--- config.mk ---
export PLATFORM = asap7
export DESIGN_NAME = cpu_run_ctrl_flat
export DESIGN_NICKNAME = d
export VERILOG_FILES = /design/src/rtl/cpu_run_ctrl_if.sv /design/src/rtl/cpu_run_ctrl.sv /design/src/flat_wrapper.sv
export SDC_FILE = /design/constraint.sdc
export NUM_CORES = 1
export LEC_CHECK = 0
export BUFFER_PORTS_ARGS = -buffer_cell BUFx4_ASAP7_75t_R
export CAP_MARGIN = 20
export CORE_UTILIZATION = 63
export CORNER = WC
export CTS_CLUSTER_SIZE = 8
export DETAILED_ROUTE_END_ITERATION = 8
export PLACE_DENSITY = 0.95
export SLEW_MARGIN = 10
export SYNTH_ARGS = -nofsm -noshare
export SYNTH_HDL_FRONTEND = slang
export SYNTH_SLANG_ARGS = --single-unit
--- constraint.sdc ---
# times in ps, capacitances in fF
create_clock -name clock -period 1140 [get_ports clock]
set_input_delay 57 -clock clock [delete_from_list [all_inputs] [get_ports clock]]
set_output_delay 57 -clock clock [all_outputs]
set_load 3 [all_outputs]
--- src/rtl/cpu_run_ctrl_if.sv ---
// cpu_run_ctrl_if: control/status bundle between a run sequencer and its host.
// Host drives: start, abort, pc, instr_valid.
// Sequencer drives: cpu_reset, cpu_en, busy, done, timeout, cycle_count, retired_count, halt_pc.
interface cpu_run_ctrl_if #(parameter int CNT_W = 16, parameter int PC_W = 32);
  logic start, abort, instr_valid;
  logic [PC_W-1:0] pc;
  logic cpu_reset, cpu_en, busy, done, timeout;
  logic [CNT_W-1:0] cycle_count, retired_count;
  logic [PC_W-1:0] halt_pc;
  modport master(output start, abort, pc, instr_valid,
                 input cpu_reset, cpu_en, busy, done, timeout, cycle_count, retired_count, halt_pc);
  modport slave(input start, abort, pc, instr_valid,
                output cpu_reset, cpu_en, busy, done, timeout, cycle_count, retired_count, halt_pc);
endinterface

--- src/rtl/cpu_run_ctrl.sv ---
// cpu_run_ctrl: holds the core in reset, runs it until a self-loop halt or cycle budget, reports counts.
// Ports: clock (rising edge), reset (async, active-low), bus (cpu_run_ctrl_if.slave):
//   in  start, abort, pc, instr_valid; out cpu_reset, cpu_en, busy, done, timeout,
//   cycle_count, retired_count (saturating), halt_pc.
module cpu_run_ctrl #(
  parameter int RESET_CYCLES = 1,
  parameter int MAX_CYCLES = 100,
  parameter int HALT_REPEAT = 3,
  parameter int CNT_W = 16,
  parameter int PC_W = 32
) (
  input logic clock,
  input logic reset,
  cpu_run_ctrl_if.slave bus
);
  localparam int HW = $clog2(RESET_CYCLES + 1);
  localparam int SW = $clog2(HALT_REPEAT + 1);
  typedef enum logic [1:0] {IDLE, HOLD, RUN, DONE} state_t;
  state_t state, state_nx;
  logic [HW-1:0] hold_cnt;
  logic [SW-1:0] same_cnt, same_nx;
  logic [PC_W-1:0] last_pc;
  logic last_vld, halt, expire, clear;
  logic [CNT_W-1:0] cyc_nx;
  always_ff @(posedge clock or negedge reset)
    if (!reset) state <= IDLE;
    else state <= state_nx;
  always_comb begin
    same_nx = (last_vld && bus.pc == last_pc) ? same_cnt + 1'b1 : '0;
    halt = state == RUN && bus.instr_valid && same_nx == SW'(HALT_REPEAT - 1);
    cyc_nx = bus.cycle_count + 1'b1;
    expire = state == RUN && cyc_nx == CNT_W'(MAX_CYCLES);
    state_nx = bus.abort ? IDLE :
               (state == IDLE || state == DONE) ? (bus.start ? HOLD : state) :
               state == HOLD ? (hold_cnt == HW'(RESET_CYCLES - 1) ? RUN : HOLD) :
               (halt || expire) ? DONE : RUN;
    // run results are wiped when going idle or when a new run begins
    clear = state_nx == IDLE || (state_nx == HOLD && state != HOLD);
  end
  always_ff @(posedge clock or negedge reset)
    if (!reset) begin
      bus.cpu_reset <= 1'b1;
      bus.cpu_en <= 1'b0;
      bus.busy <= 1'b0;
      bus.done <= 1'b0;
      bus.timeout <= 1'b0;
      bus.cycle_count <= '0;
      bus.retired_count <= '0;
      bus.halt_pc <= '0;
      hold_cnt <= '0;
      same_cnt <= '0;
      last_pc <= '0;
      last_vld <= 1'b0;
    end else begin
      bus.cpu_reset <= state_nx == IDLE || state_nx == HOLD;
      bus.cpu_en <= state_nx == RUN;
      bus.busy <= state_nx == HOLD || state_nx == RUN;
      bus.done <= state_nx == DONE;
      hold_cnt <= state == HOLD ? hold_cnt + 1'b1 : '0;
      if (clear) begin
        bus.timeout <= 1'b0;
        bus.cycle_count <= '0;
        bus.retired_count <= '0;
        bus.halt_pc <= '0;
        same_cnt <= '0;
        last_pc <= '0;
        last_vld <= 1'b0;
      end else if (state == RUN) begin
        bus.cycle_count <= cyc_nx;
        if (bus.instr_valid) begin
          bus.retired_count <= &bus.retired_count ? bus.retired_count : bus.retired_count + 1'b1;
          same_cnt <= same_nx;
          last_pc <= bus.pc;
          last_vld <= 1'b1;
        end
        if (halt) bus.halt_pc <= bus.pc;
        else if (expire) bus.timeout <= 1'b1;
      end
    end
endmodule

--- src/flat_wrapper.sv ---
// flat-port wrapper written by rule: the top's interface ports become plain ports
module cpu_run_ctrl_flat 
#(
  parameter int RESET_CYCLES = 1,
  parameter int MAX_CYCLES = 100,
  parameter int HALT_REPEAT = 3,
  parameter int CNT_W = 16,
  parameter int PC_W = 32
)
  (clock, reset, bus_start, bus_abort, bus_pc, bus_instr_valid, bus_cpu_reset, bus_cpu_en, bus_busy, bus_done, bus_timeout, bus_cycle_count, bus_retired_count, bus_halt_pc);
  cpu_run_ctrl_if #(.CNT_W(CNT_W), .PC_W(PC_W)) bus_i ();
  input logic clock;
  input logic reset;
  input wire logic [$bits(bus_i.start)-1:0] bus_start;
  input wire logic [$bits(bus_i.abort)-1:0] bus_abort;
  input wire logic [$bits(bus_i.pc)-1:0] bus_pc;
  input wire logic [$bits(bus_i.instr_valid)-1:0] bus_instr_valid;
  output wire logic [$bits(bus_i.cpu_reset)-1:0] bus_cpu_reset;
  output wire logic [$bits(bus_i.cpu_en)-1:0] bus_cpu_en;
  output wire logic [$bits(bus_i.busy)-1:0] bus_busy;
  output wire logic [$bits(bus_i.done)-1:0] bus_done;
  output wire logic [$bits(bus_i.timeout)-1:0] bus_timeout;
  output wire logic [$bits(bus_i.cycle_count)-1:0] bus_cycle_count;
  output wire logic [$bits(bus_i.retired_count)-1:0] bus_retired_count;
  output wire logic [$bits(bus_i.halt_pc)-1:0] bus_halt_pc;
  assign bus_i.start = bus_start;
  assign bus_i.abort = bus_abort;
  assign bus_i.pc = bus_pc;
  assign bus_i.instr_valid = bus_instr_valid;
  assign bus_cpu_reset = bus_i.cpu_reset;
  assign bus_cpu_en = bus_i.cpu_en;
  assign bus_busy = bus_i.busy;
  assign bus_done = bus_i.done;
  assign bus_timeout = bus_i.timeout;
  assign bus_cycle_count = bus_i.cycle_count;
  assign bus_retired_count = bus_i.retired_count;
  assign bus_halt_pc = bus_i.halt_pc;
  cpu_run_ctrl #(.RESET_CYCLES(RESET_CYCLES), .MAX_CYCLES(MAX_CYCLES), .HALT_REPEAT(HALT_REPEAT), .CNT_W(CNT_W), .PC_W(PC_W)) u_core (.clock(clock), .reset(reset), .bus(bus_i));
endmodule
==> Flow_metrics.wiki, run 1 <==
{| class="wikitable"
! Metric !! Value
|-
| Post-Syn Instances || 662
|-
| Flip-flop and latch count after synthesis || 107
|-
| Final setup TNS || 0 ps
|-
| Net count of the finished layout || 828
|-
| Dominant register cell in the synthesized netlist || DFFASRHQNx1_ASAP7_75t_R
|-
| Critical path data required time || 1210 ps
|-
| Yosys top cell by area || DFFASRHQNx1_ASAP7_75t_R
|-
| Antenna-violating nets left || 0
|-
| Hold-fix buffers, CTS || 4
|-
| Worst Setup Slack post-DPL || 397 ps
|-
| GRT Overall Usage || 11.3%
|-
| # diodes || 0
|-
| Number of buffers added by the clock tree synthesis step || 9
|-
| Power per standard cell area || 1270 mW/mm^2
|-
| VDD IR-drop max || 0.564 mV
|-
| Cell family with the largest share of critical-path delay || simple AND/OR/NAND/NOR gates
|-
| Critical path's slowest cell || OR4x2_ASAP7_75t_R
|-
| First-pass GRT wire length || 2930 um
|-
| Crit Path Class || register to register
|-
| Weighted congestion at the end of routability-driven global placement || 0.609
|-
| 1st-pass router iterations || 4
|-
| DR WL/cell || 2.09 um
|-
| Share of the synthesized area in the top cell type || 44.3%
|-
| Clock transition time at the flip-flop clock pins of the worst setup and hold paths || 44 ps
|-
| Horizontal extent of the die || 14.1 um
|-
| Area growth, synth to finish || 14.2%
|-
| Number of buffers on the longest clock path || 2
|-
| Number of distinct library cells after synthesis || 29
|-
| Height of the chip || 14.1 um
|-
| Category of the worst setup path launch point || register
|-
| Final clock skew || 6.86 ps
|-
| Top cells by area in the synthesized netlist || DFFASRHQNx1_ASAP7_75t_R, OA211x2_ASAP7_75t_R, BUFx2_ASAP7_75t_R, XNOR2x2_ASAP7_75t_R, OR3x1_ASAP7_75t_R
|-
| Number of top-level pins || 106
|-
| Fin. Hold Viols || 5
|-
| Total wire length || 1840 um
|-
| Max-slew violation count || 0
|-
| Violation count after the first detailed-routing iteration || 267
|-
| CTS H-tree lvls || 3
|-
| Final critical path time including I/O delays and setup || 758 ps
|-
| Root buffer selected by CTS || BUFx4_ASAP7_75t_R
|-
| Vias after detailed routing || 6,686
|-
| Skew-Pair Late Insertion Delay || 98 ps
|-
| Buffers & Inverters on Critical Path || 1
|-
| Worst rel slew slack || 7.79%
|-
| Number of violations of the max-capacitance limit || 0
|-
| Number of warnings printed during yosys synthesis || 1
|-
| Transition time of the tightest slew-check pin || 295 ps
|-
| Initial core utilization || 64.3%
|-
| Post-route DRC violation count || 0
|-
| Fraction of layout cells with a size suffix above 1 || 32.5%
|-
| CTS tree || built
|-
| Class of the tightest hold or removal check || primary input to async pin
|-
| Unrepaired setup endpoints after global routing || false
|-
| Least setup slack across all paths after layout || 382 ps
|-
| Via density || 7.56
|-
| CTS sink count || 107
|-
| Global route total overflow || 0
|-
| Data arrival time at the worst-slack endpoint || 828 ps
|-
| Failing checks || negative hold slack
|-
| Number of port buffers || 105
|-
| Kind of end point of the critical path || register
|-
| Pin count of the biggest net entering global routing || 85
|-
| Part of the cycle the worst path needs || 66.5%
|-
| Core area || 142 sq um
|-
| Worst-path fanout max || 34
|-
| Average cell area after synthesis || 0.138 sq um
|-
| Smallest hold slack || -3.77 ps
|-
| Outcome || finished with violations
|-
| Worst reg-to-reg setup slack || 382 ps
|-
| Total die area || 197 sq um
|-
| Vias in the first global route || 6,140
|-
| Sequential element share of the synthesized area || 44.3%
|-
| Series of cell instances along the critical path || XNOR2x2, OR4x1, OR5x1, OR4x2, NOR2x1, BUFx2, OA211x2
|-
| Layout fillers || 684
|-
| Synthesized area || 91.5 sq um
|-
| Achievable clock frequency || 1320 MHz
|-
| LEAKAGE || 1240 nW
|-
| Endpoints failing setup || 0
|-
| Total setup buffers inserted after CTS || 0
|-
| Max stage delay on crit path || 147 ps
|-
| Standard-cell rows || 44
|-
| Ys async rst share || 100%
|-
| DP HPWL || 1320 um
|-
| Number of cells upsized or downsized after cts || 0
|}
## cell usage in the layout, fill, tap and decap left out, types with 2 or more instances in the layout
| master | count |
|---|---|
| OAI22x1_ASAP7_75t_R | 5 |
| OA211x2_ASAP7_75t_R | 65 |
| INVx3_ASAP7_75t_R | 2 |
| AO21x1_ASAP7_75t_R | 23 |
| BUFx3_ASAP7_75t_R | 2 |
| OR3x1_ASAP7_75t_R | 50 |
| OR2x2_ASAP7_75t_R | 4 |
| BUFx4_ASAP7_75t_R | 113 |
| XNOR2x2_ASAP7_75t_R | 30 |
| OAI21x1_ASAP7_75t_R | 18 |
| NOR2x1_ASAP7_75t_R | 32 |
| AND3x1_ASAP7_75t_R | 8 |
| AOI21x1_ASAP7_75t_R | 3 |
| AND4x1_ASAP7_75t_R | 3 |
| BUFx10_ASAP7_75t_R | 3 |
| NAND2x1_ASAP7_75t_R | 36 |
| DFFASRHQNx1_ASAP7_75t_R | 107 |
| AO32x1_ASAP7_75t_R | 7 |
| BUFx2_ASAP7_75t_R | 8 |
| OA21x2_ASAP7_75t_R | 2 |
| OR5x1_ASAP7_75t_R | 16 |
| AO221x1_ASAP7_75t_R | 4 |
| AND2x2_ASAP7_75t_R | 22 |
| AO22x1_ASAP7_75t_R | 7 |
| INVx1_ASAP7_75t_R | 82 |
| OR4x1_ASAP7_75t_R | 28 |
| BUFx8_ASAP7_75t_R | 2 |
| TIEHIx1_ASAP7_75t_R | 107 |
## cell families after synthesis
kind of cell | count (synthesis) | share of synthesized area [%]
other | 1 | 0.0478
buffers and inverters | 187 | 13.0
flip-flops | 107 | 44.3
AND/OR/NAND/NOR | 201 | 20.3
XOR/XNOR | 30 | 5.26
AO/OA/AOI/OAI | 136 | 17.1
## path summary, 6_finish.rpt
kind	from	to	cells past startpoint
min in group clock	bus_pc[22]	u_core.last_pc[22]	2
worst max-delay path	u_core.last_pc[16]	u_core.bus.halt_pc[30]	7
max in group asynchronous	reset	u_core.last_pc[4]	3
worst max register to register	u_core.last_pc[16]	u_core.bus.halt_pc[30]	7
worst min-delay path	reset	u_core.bus.cycle_count[7]	2
worst min register to register	u_core.bus.retired_count[4]	u_core.bus.retired_count[4]	1
## layer usage
metal  wire length [um]  global-route usage (%)  up-vias
M4                  245                    2.35       84
M1                    -                       -     2364
M5                   81                    4.16        0
M2                  599                    26.1     3628
M6                    0                       0        0
M3                  918                    23.0      610
M7                    0                       0        -
## worst register-to-register path: stages, from the launching register on
cell                     delay (ps)
DFFASRHQNx1_ASAP7_75t_R         103
XNOR2x2_ASAP7_75t_R              66
OR4x1_ASAP7_75t_R                59
OR5x1_ASAP7_75t_R                96
OR4x2_ASAP7_75t_R               148
NOR2x1_ASAP7_75t_R               92
BUFx2_ASAP7_75t_R                95
OA211x2_ASAP7_75t_R              72
## state kept, by name, indices dropped and copies added (netlist names)
name,flops
u_core.bus.halt_pc,32
u_core.last_pc,32
u_core.bus.cycle_count,16
u_core.bus.retired_count,16
u_core.same_cnt,2
u_core.state,2
u_core.bus.busy,1
u_core.bus.cpu_en,1
u_core.bus.cpu_reset,1
u_core.bus.done,1
u_core.bus.timeout,1
u_core.hold_cnt,1
u_core.last_vld,1
## per-stage QoR
stage	total power [mW]	utilization (%)	std cells	cell area, sq um
floorplan	0.0726	-	768	96.2
global placement	0.0795	71.3	861	102
detailed placement	0.0800	71.3	861	102
CTS	0.132	72.9	881	104
global route	0.137	73.4	884	105
finish	0.133	73.4	884	105
## synth_stat cells (all sizes together), types with 2 or more instances
cell type and instances:
XNOR2 30, AND2 22, BUF 105, OAI22 5
AND4 3, AOI21 3, AO221 4, OR3 50
AND3 8, OA211 65, AO21 23, INV 82
AO32 7, OAI21 18, AO22 7, NOR2 32
OR4 29, OA21 2, OR5 16, NAND2 36
DFFASRHQN 107, OR2 4
## area by class of cell
class                           instances  area [sq um]  area share [%]
Clock inverter                          2         0.146           0.139
Clock buffer                           14          1.88            1.80
Multi-Input combinational cell        367          39.0            37.3
Tie cell                              107          4.68            4.48
Sequential cell                       107          40.6            38.8
Tap cell                               88          2.57            2.45
Inverter                               82          3.59            3.43
Timing Repair Buffer                  117          12.1            11.5
## power breakdown
| group | leakage (nW) | internal [mW] | switching (mW) |
|---|---|---|---|
| logic | 1010 | 0.0110 | 0.0166 |
| registers | 194 | 0.0500 | 0.00156 |
| clock network | 36.3 | 0.0250 | 0.0278 |
Note: power is estimated with default switching activity, not from simulation.
==> inputs of run 2 (changes only) <==
ABC_AREA = 1   (was default)
CORE_UTILIZATION = 59   (was 63)
PLACE_DENSITY = 0.94   (was 0.95)
clock period = 770 ps   (was 1140 ps; I/O delays follow)
==> Flow_metrics.wiki, run 2 <==
{| class="wikitable"
! Metric !! Value
|-
| Data arrival time at the worst-slack endpoint || 711 ps
|-
| Dominant cell by count in the synthesized netlist || INVx1_ASAP7_75t_R
|-
| Skew-Pair Late Insertion Delay || 99 ps
|-
| Root buffer selected by CTS || BUFx4_ASAP7_75t_R
|-
| Pin count of the biggest net entering global routing || 54
|-
| Critical path data required time || 862 ps
|-
| Dominant register cell in the synthesized netlist || DFFASRHQNx1_ASAP7_75t_R
|-
| Violation count after the first detailed-routing iteration || 150
|-
| GRT Overall Usage || 10.6%
|-
| DP HPWL || 1350 um
|-
| Switching power summed over all nets || 120 uW
|-
| Outcome || finished, final reports clean
|-
| Total die area || 218 sq um
|-
| Max-slew violation count || 0
|-
| Endpoints failing setup || 0
|-
| Worst Setup Slack post-DPL || 153 ps
|-
| Unrepaired setup endpoints after global routing || false
|-
| Category of the worst setup path launch point || register
|-
| Placed Cells incl. Taps || 1,002
|-
| Worst-path fanout max || 16
|-
| Number of buffers added by the clock tree synthesis step || 9
|-
| Yosys top cell by area || DFFASRHQNx1_ASAP7_75t_R
|-
| Area growth, synth to finish || 20.7%
|-
| DR WL/cell || 1.73 um
|-
| Final setup TNS || 0 ps
|-
| Total wire length || 1820 um
|-
| CTS tree || built
|-
| Share of the synthesized area in the top cell type || 42.2%
|-
| CTS H-tree lvls || 3
|-
| Post-layout utilization of the core || 71.8%
|-
| Most common library cell in the layout ignoring fill and taps || INVx1_ASAP7_75t_R
|-
| Vias after detailed routing || 6,745
|-
| Class of the tightest hold or removal check || primary input to register
|-
| Leading cell types in the layout, fill and taps excluded || INVx1_ASAP7_75t_R, BUFx4_ASAP7_75t_R, NAND2x1_ASAP7_75t_R, DFFASRHQNx1_ASAP7_75t_R, TIEHIx1_ASAP7_75t_R
|-
| Top post-synthesis cells by count || INVx1_ASAP7_75t_R, NAND2x1_ASAP7_75t_R, DFFASRHQNx1_ASAP7_75t_R, NOR2x1_ASAP7_75t_R, OAI21x1_ASAP7_75t_R
|-
| Final critical path time including I/O delays and setup || 619 ps
|-
| Biggest registers after layout || u_core.bus.halt_pc (32), u_core.last_pc (32)
|-
| Net count of the finished layout || 992
|-
| Fin. Hold Viols || 0
|-
| Share of power burned in the clock network || 23.5%
|-
| Ys async rst share || 100%
|-
| Sw Share || 43.3%
|-
| Height of the chip || 14.8 um
|-
| Total Power Consumption || 276 uW
|-
| LEAKAGE || 1300 nW
|-
| First-pass GRT wire length || 2980 um
|-
| Power per standard cell area || 2380 mW/mm^2
|-
| Non-filler instance count after layout || 1,054
|-
| Crit Path Class || register to register
|-
| # diodes || 0
|-
| Number of violations of the max-capacitance limit || 0
|-
| Cell-internal power || 155 uW
|-
| Weighted congestion at the end of routability-driven global placement || 0.565
|-
| Number of warnings printed during yosys synthesis || 1
|-
| Post-route DRC violation count || 0
|-
| Fraction of layout cells with a size suffix above 1 || 23.9%
|-
| Final clock skew || 8.78 ps
|-
| Layout fillers || 780
|-
| Sequential element share of the synthesized area || 42.2%
|-
| Transition time of the tightest slew-check pin || 248 ps
|-
| Global route total overflow || 0
|-
| Synthesized area || 96.2 sq um
|-
| Initial core utilization || 59.5%
|-
| Proportion of power drawn by flip-flops and latches || 36.9%
|-
| Post-Syn Instances || 726
|-
| Part of the cycle the worst path needs || 80.4%
|-
| Clock transition time at the flip-flop clock pins of the worst setup and hold paths || 48 ps
|-
| Vias in the first global route || 6,363
|-
| Average cell area after synthesis || 0.133 sq um
|-
| VDD IR-drop max || 0.941 mV
|-
| Antenna-violating nets left || 0
|-
| Standard-cell rows || 47
|-
| Total setup buffers inserted after CTS || 0
|-
| Via density || 6.40
|-
| Horizontal extent of the die || 14.8 um
|-
| CTS sink count || 107
|-
| Kind of end point of the critical path || register
|-
| Number of buffers on the longest clock path || 2
|-
| Top cells by area in the synthesized netlist || DFFASRHQNx1_ASAP7_75t_R, NAND2x1_ASAP7_75t_R, NOR2x1_ASAP7_75t_R, OAI21x1_ASAP7_75t_R, INVx1_ASAP7_75t_R
|-
| Area of all placed cells without fillers || 116 sq um
|-
| Core area || 162 sq um
|-
| Number of port buffers || 105
|-
| Achievable clock frequency || 1620 MHz
|-
| Number of top-level pins || 106
|-
| Number of distinct library cells after synthesis || 37
|-
| Smallest hold slack || 9.28 ps
|-
| Combinational group share of total power || 39.6%
|-
| Flip-flop and latch count after synthesis || 107
|-
| DP Area || 112 sq um
|-
| Least setup slack across all paths after layout || 151 ps
|-
| Worst rel slew slack || 22.5%
|-
| 1st-pass router iterations || 3
|}
==> run 2: changes by cell type after synthesis, moves of 14 or more <==
| cell | previous run | this run |
|---|---|---|
| AO21x1_ASAP7_75t_R | 23 | 37 |
| INVx1_ASAP7_75t_R | 82 | 126 |
| OA211x2_ASAP7_75t_R | 65 | 0 |
| BUFx3_ASAP7_75t_R | 29 | 4 |
| NAND2x1_ASAP7_75t_R | 36 | 108 |
| XNOR2x2_ASAP7_75t_R | 30 | 3 |
| OR4x1_ASAP7_75t_R | 28 | 1 |
| OAI21x1_ASAP7_75t_R | 18 | 54 |
| OR3x1_ASAP7_75t_R | 50 | 6 |
| AOI21x1_ASAP7_75t_R | 3 | 22 |
| OR5x1_ASAP7_75t_R | 16 | 0 |
| BUFx2_ASAP7_75t_R | 73 | 26 |
| NOR2x1_ASAP7_75t_R | 32 | 105 |
==> run 2: final cells by class <==
cell class	count	area, sq um	area share [%]
clock buffers	11	1.06	0.916
flip-flops and latches	107	40.6	34.9
clock inverters	5	0.656	0.565
multi-input cells	446	46.4	39.9
inverters	136	6.15	5.30
well taps	94	2.74	2.36
tie cells	107	4.68	4.03
repair buffers	148	14.0	12.0
==> run 2: path summary, 6_finish.rpt <==
kind | from | to | slack, ps | depth (start not counted)
max in group asynchronous | reset | u_core.bus.halt_pc[12] | 558 | 5
min in group asynchronous | reset | u_core.last_pc[20] | 20 | 4
setup / recovery | u_core.state[1] | u_core.bus.retired_count[12] | 151 | 8
setup reg to reg | u_core.state[1] | u_core.bus.retired_count[12] | 151 | 8
hold reg to reg | u_core.bus.timeout | u_core.bus.timeout | 87 | 1
hold / removal | bus_pc[29] | u_core.last_pc[29] | 9 | 3
==> run 2: worst max-delay path: stages, from the launching register on <==
cell	delay [ps]
DFFASRHQNx1_ASAP7_75t_R	121
INVx1_ASAP7_75t_R	42
AND3x2_ASAP7_75t_R	66
INVx2_ASAP7_75t_R	51
AND2x2_ASAP7_75t_R	56
INVx2_ASAP7_75t_R	67
OAI21x1_ASAP7_75t_R	120
INVx1_ASAP7_75t_R	59
AOI21x1_ASAP7_75t_R	26
==> run 2: cells by family after synthesis <==
family | Yosys count | synth area share, %
AND/OR/NAND/NOR | 296 | 30.3
XOR/XNOR | 11 | 1.86
AO/OA/AOI/OAI | 139 | 16.1
other | 1 | 0.0455
buffers and inverters | 172 | 9.62
flip-flops | 107 | 42.2
==> run 2: what timing repair did <==
| action | CTS | global route |
|---|---|---|
| resized for setup | 0 | 0 |
| hold buffers | 35 | 1 |
| hold endpoints to repair | 109 | 1 |
==> run 2: metal layers <==
layer  vias up  track usage [%]  routed length [um]  share of wire [%]
M1        2575                -                   -                  -
M2        3635             24.6                 628                 34
M3         445             21.6                 908                 50
M4          90             2.45                 208                 11
M5           0             3.42                  77                4.2
M6           0                0                   0                  0
M7           -                0                   0                  0
==> run 2: power groups by stage <==
stage,Clock [mW],Combinational (mW),Sequential (mW)
finish,0.0648,0.109,0.102
global route,0.0692,0.115,0.103
CTS,0.0655,0.110,0.102
detailed placement,0,0.107,0.105
global placement,0,0.106,0.104
floorplan,0,0.0778,0.104
==> inputs of run 3 (changes only) <==
ABC_AREA = 0   (was 1)
CORE_UTILIZATION = 53   (was 59)
PLACE_DENSITY = 0.9   (was 0.94)
clock period = 550 ps   (was 770 ps; I/O delays follow)
==> Flow_metrics.wiki, run 3 (synthesis results as in run 1) <==
{| class="wikitable"
! Metric !! Value
|-
| Total die area || 229 sq um
|-
| Post-layout utilization of the core || 64.9%
|-
| Weighted congestion at the end of routability-driven global placement || 0.554
|-
| Final clock skew || 7.36 ps
|-
| Number of buffers added by the clock tree synthesis step || 9
|-
| Kind of end point of the critical path || register
|-
| Biggest registers after layout || u_core.bus.halt_pc (32), u_core.last_pc (32)
|-
| First-pass GRT wire length || 3030 um
|-
| Horizontal extent of the die || 15.1 um
|-
| Worst Setup Slack post-DPL || 6.41 ps
|-
| Category of the worst setup path launch point || register
|-
| Most common library cell in the layout ignoring fill and taps || BUFx4_ASAP7_75t_R
|-
| Worst-path fanout max || 16
|-
| Violation count after the first detailed-routing iteration || 208
|-
| Crit Path Class || register to register
|-
| Net count of the finished layout || 901
|-
| Via density || 7.01
|-
| Number of port buffers || 105
|-
| Leading cell types in the layout, fill and taps excluded || BUFx4_ASAP7_75t_R, DFFASRHQNx1_ASAP7_75t_R, TIEHIx1_ASAP7_75t_R, INVx1_ASAP7_75t_R, BUFx2_ASAP7_75t_R
|-
| Least setup slack across all paths after layout || -1.66 ps
|-
| 1st-pass router iterations || 4
|-
| Total wire length || 1900 um
|-
| Standard-cell rows || 48
|-
| Vias in the first global route || 6,217
|-
| Number of top-level pins || 106
|-
| Height of the chip || 15.1 um
|-
| Max-slew violation count || 0
|-
| # diodes || 0
|-
| Clock transition time at the flip-flop clock pins of the worst setup and hold paths || 43 ps
|-
| Outcome || finished with violations
|-
| Initial core utilization || 54.0%
|-
| Total Power Consumption || 262 uW
|-
| Final setup TNS || -2.84 ps
|-
| Critical path data required time || 641 ps
|-
| GRT Overall Usage || 10.3%
|-
| Fraction of layout cells with a size suffix above 1 || 38.4%
|-
| Fin. Hold Viols || 0
|-
| CTS tree || built
|-
| Data arrival time at the worst-slack endpoint || 643 ps
|-
| Part of the cycle the worst path needs || 100%
|-
| Transition time of the tightest slew-check pin || 173 ps
|-
| Global route total overflow || 0
|-
| Number of buffers on the longest clock path || 2
|-
| Antenna-violating nets left || 0
|-
| Final critical path time including I/O delays and setup || 552 ps
|-
| Failing checks || negative setup slack
|-
| Smallest hold slack || 10.7 ps
|-
| CTS sink count || 107
|-
| Skew-Pair Late Insertion Delay || 98 ps
|-
| VDD IR-drop max || 1.33 mV
|-
| Class of the tightest hold or removal check || primary input to register
|-
| Core area || 169 sq um
|-
| Post-route DRC violation count || 0
|-
| Pin count of the biggest net entering global routing || 75
|-
| Root buffer selected by CTS || BUFx4_ASAP7_75t_R
|-
| Unrepaired setup endpoints after global routing || true
|-
| Number of violations of the max-capacitance limit || 0
|-
| Endpoints failing setup || 5
|-
| Area growth, synth to finish || 20.0%
|-
| DP HPWL || 1340 um
|-
| Power per standard cell area || 2380 mW/mm^2
|-
| LEAKAGE || 1320 nW
|-
| Vias after detailed routing || 6,768
|-
| Worst rel slew slack || 45.8%
|-
| CTS H-tree lvls || 3
|-
| Achievable clock frequency || 1810 MHz
|-
| DR WL/cell || 1.97 um
|}
==> run 3: where the power goes <==
group          internal [mW]  total, mW  switching, mW  leakage, nW
clock network         0.0389     0.0939         0.0550         26.6
logic                 0.0246     0.0621         0.0364         1100
registers              0.104      0.106        0.00212          194
total                  0.167      0.262         0.0934         1320
==> run 3: layout make-up <==
class                   instances  area [sq um]
tie cells                     107          4.68
inverters                      82          3.59
repair buffers                190          17.5
fillers                       830          59.5
flip-flops and latches        107          40.6
clock buffers                  15          1.56
multi-input cells             367          39.1
well taps                      96          2.80
clock inverters                 1        0.0875
==> run 3: final timing paths <==
kind | startpoint | endpoint | slack (ps) | cells after the start
setup / recovery | u_core.last_pc[0] | u_core.bus.halt_pc[1] | -2 | 7
setup reg to reg | u_core.last_pc[0] | u_core.bus.halt_pc[1] | -2 | 7
min in group asynchronous | reset | u_core.bus.cpu_reset | 19 | 5
max in group asynchronous | reset | u_core.bus.halt_pc[19] | 435 | 5
hold / removal | bus_abort | u_core.bus.busy | 11 | 4
hold reg to reg | u_core.same_cnt[1] | u_core.same_cnt[1] | 90 | 1
==> run 3: through the flow <==
stage          instance area [sq um]  std cells
2_1_floorplan                   96.6        768
6_report                         110        965
3_3_place_gp                     105        902
4_1_cts                          110        963
5_1_grt                          110        965
3_5_place_dp                     105        902
==> run 3: worst max-delay path, stage by stage, from the launching register on <==
cell and delay, ps:
DFFASRHQNx1_ASAP7_75t_R 99, XNOR2x2_ASAP7_75t_R 61, OR4x1_ASAP7_75t_R 67, OR5x1_ASAP7_75t_R 75, OR4x2_ASAP7_75t_R 91, BUFx6f_ASAP7_75t_R 47, OR3x1_ASAP7_75t_R 47, OA211x2_ASAP7_75t_R 56
==> run 3: per-layer routing <==
layer | vias to the layer above | GRT usage, % | wire length, um | share of wire [%]
M7 | - | 0 | 0 | 0
M6 | 0 | 0 | 0 | 0
M5 | 0 | 3.34 | 81 | 4.3
M1 | 2510 | - | - | -
M2 | 3691 | 24.3 | 670 | 35
M3 | 489 | 20.1 | 926 | 49
M4 | 78 | 2.69 | 221 | 12
==> run 3: timing repair <==
item | 4_1_cts | 5_1_grt
pin swaps | 0 | 4
hold buffers | 44 | 0
setup buffers | 1 | 2
setup endpoints to repair | 1 | 32
gates cloned | 0 | 0
hold endpoints to repair | 113 | 0
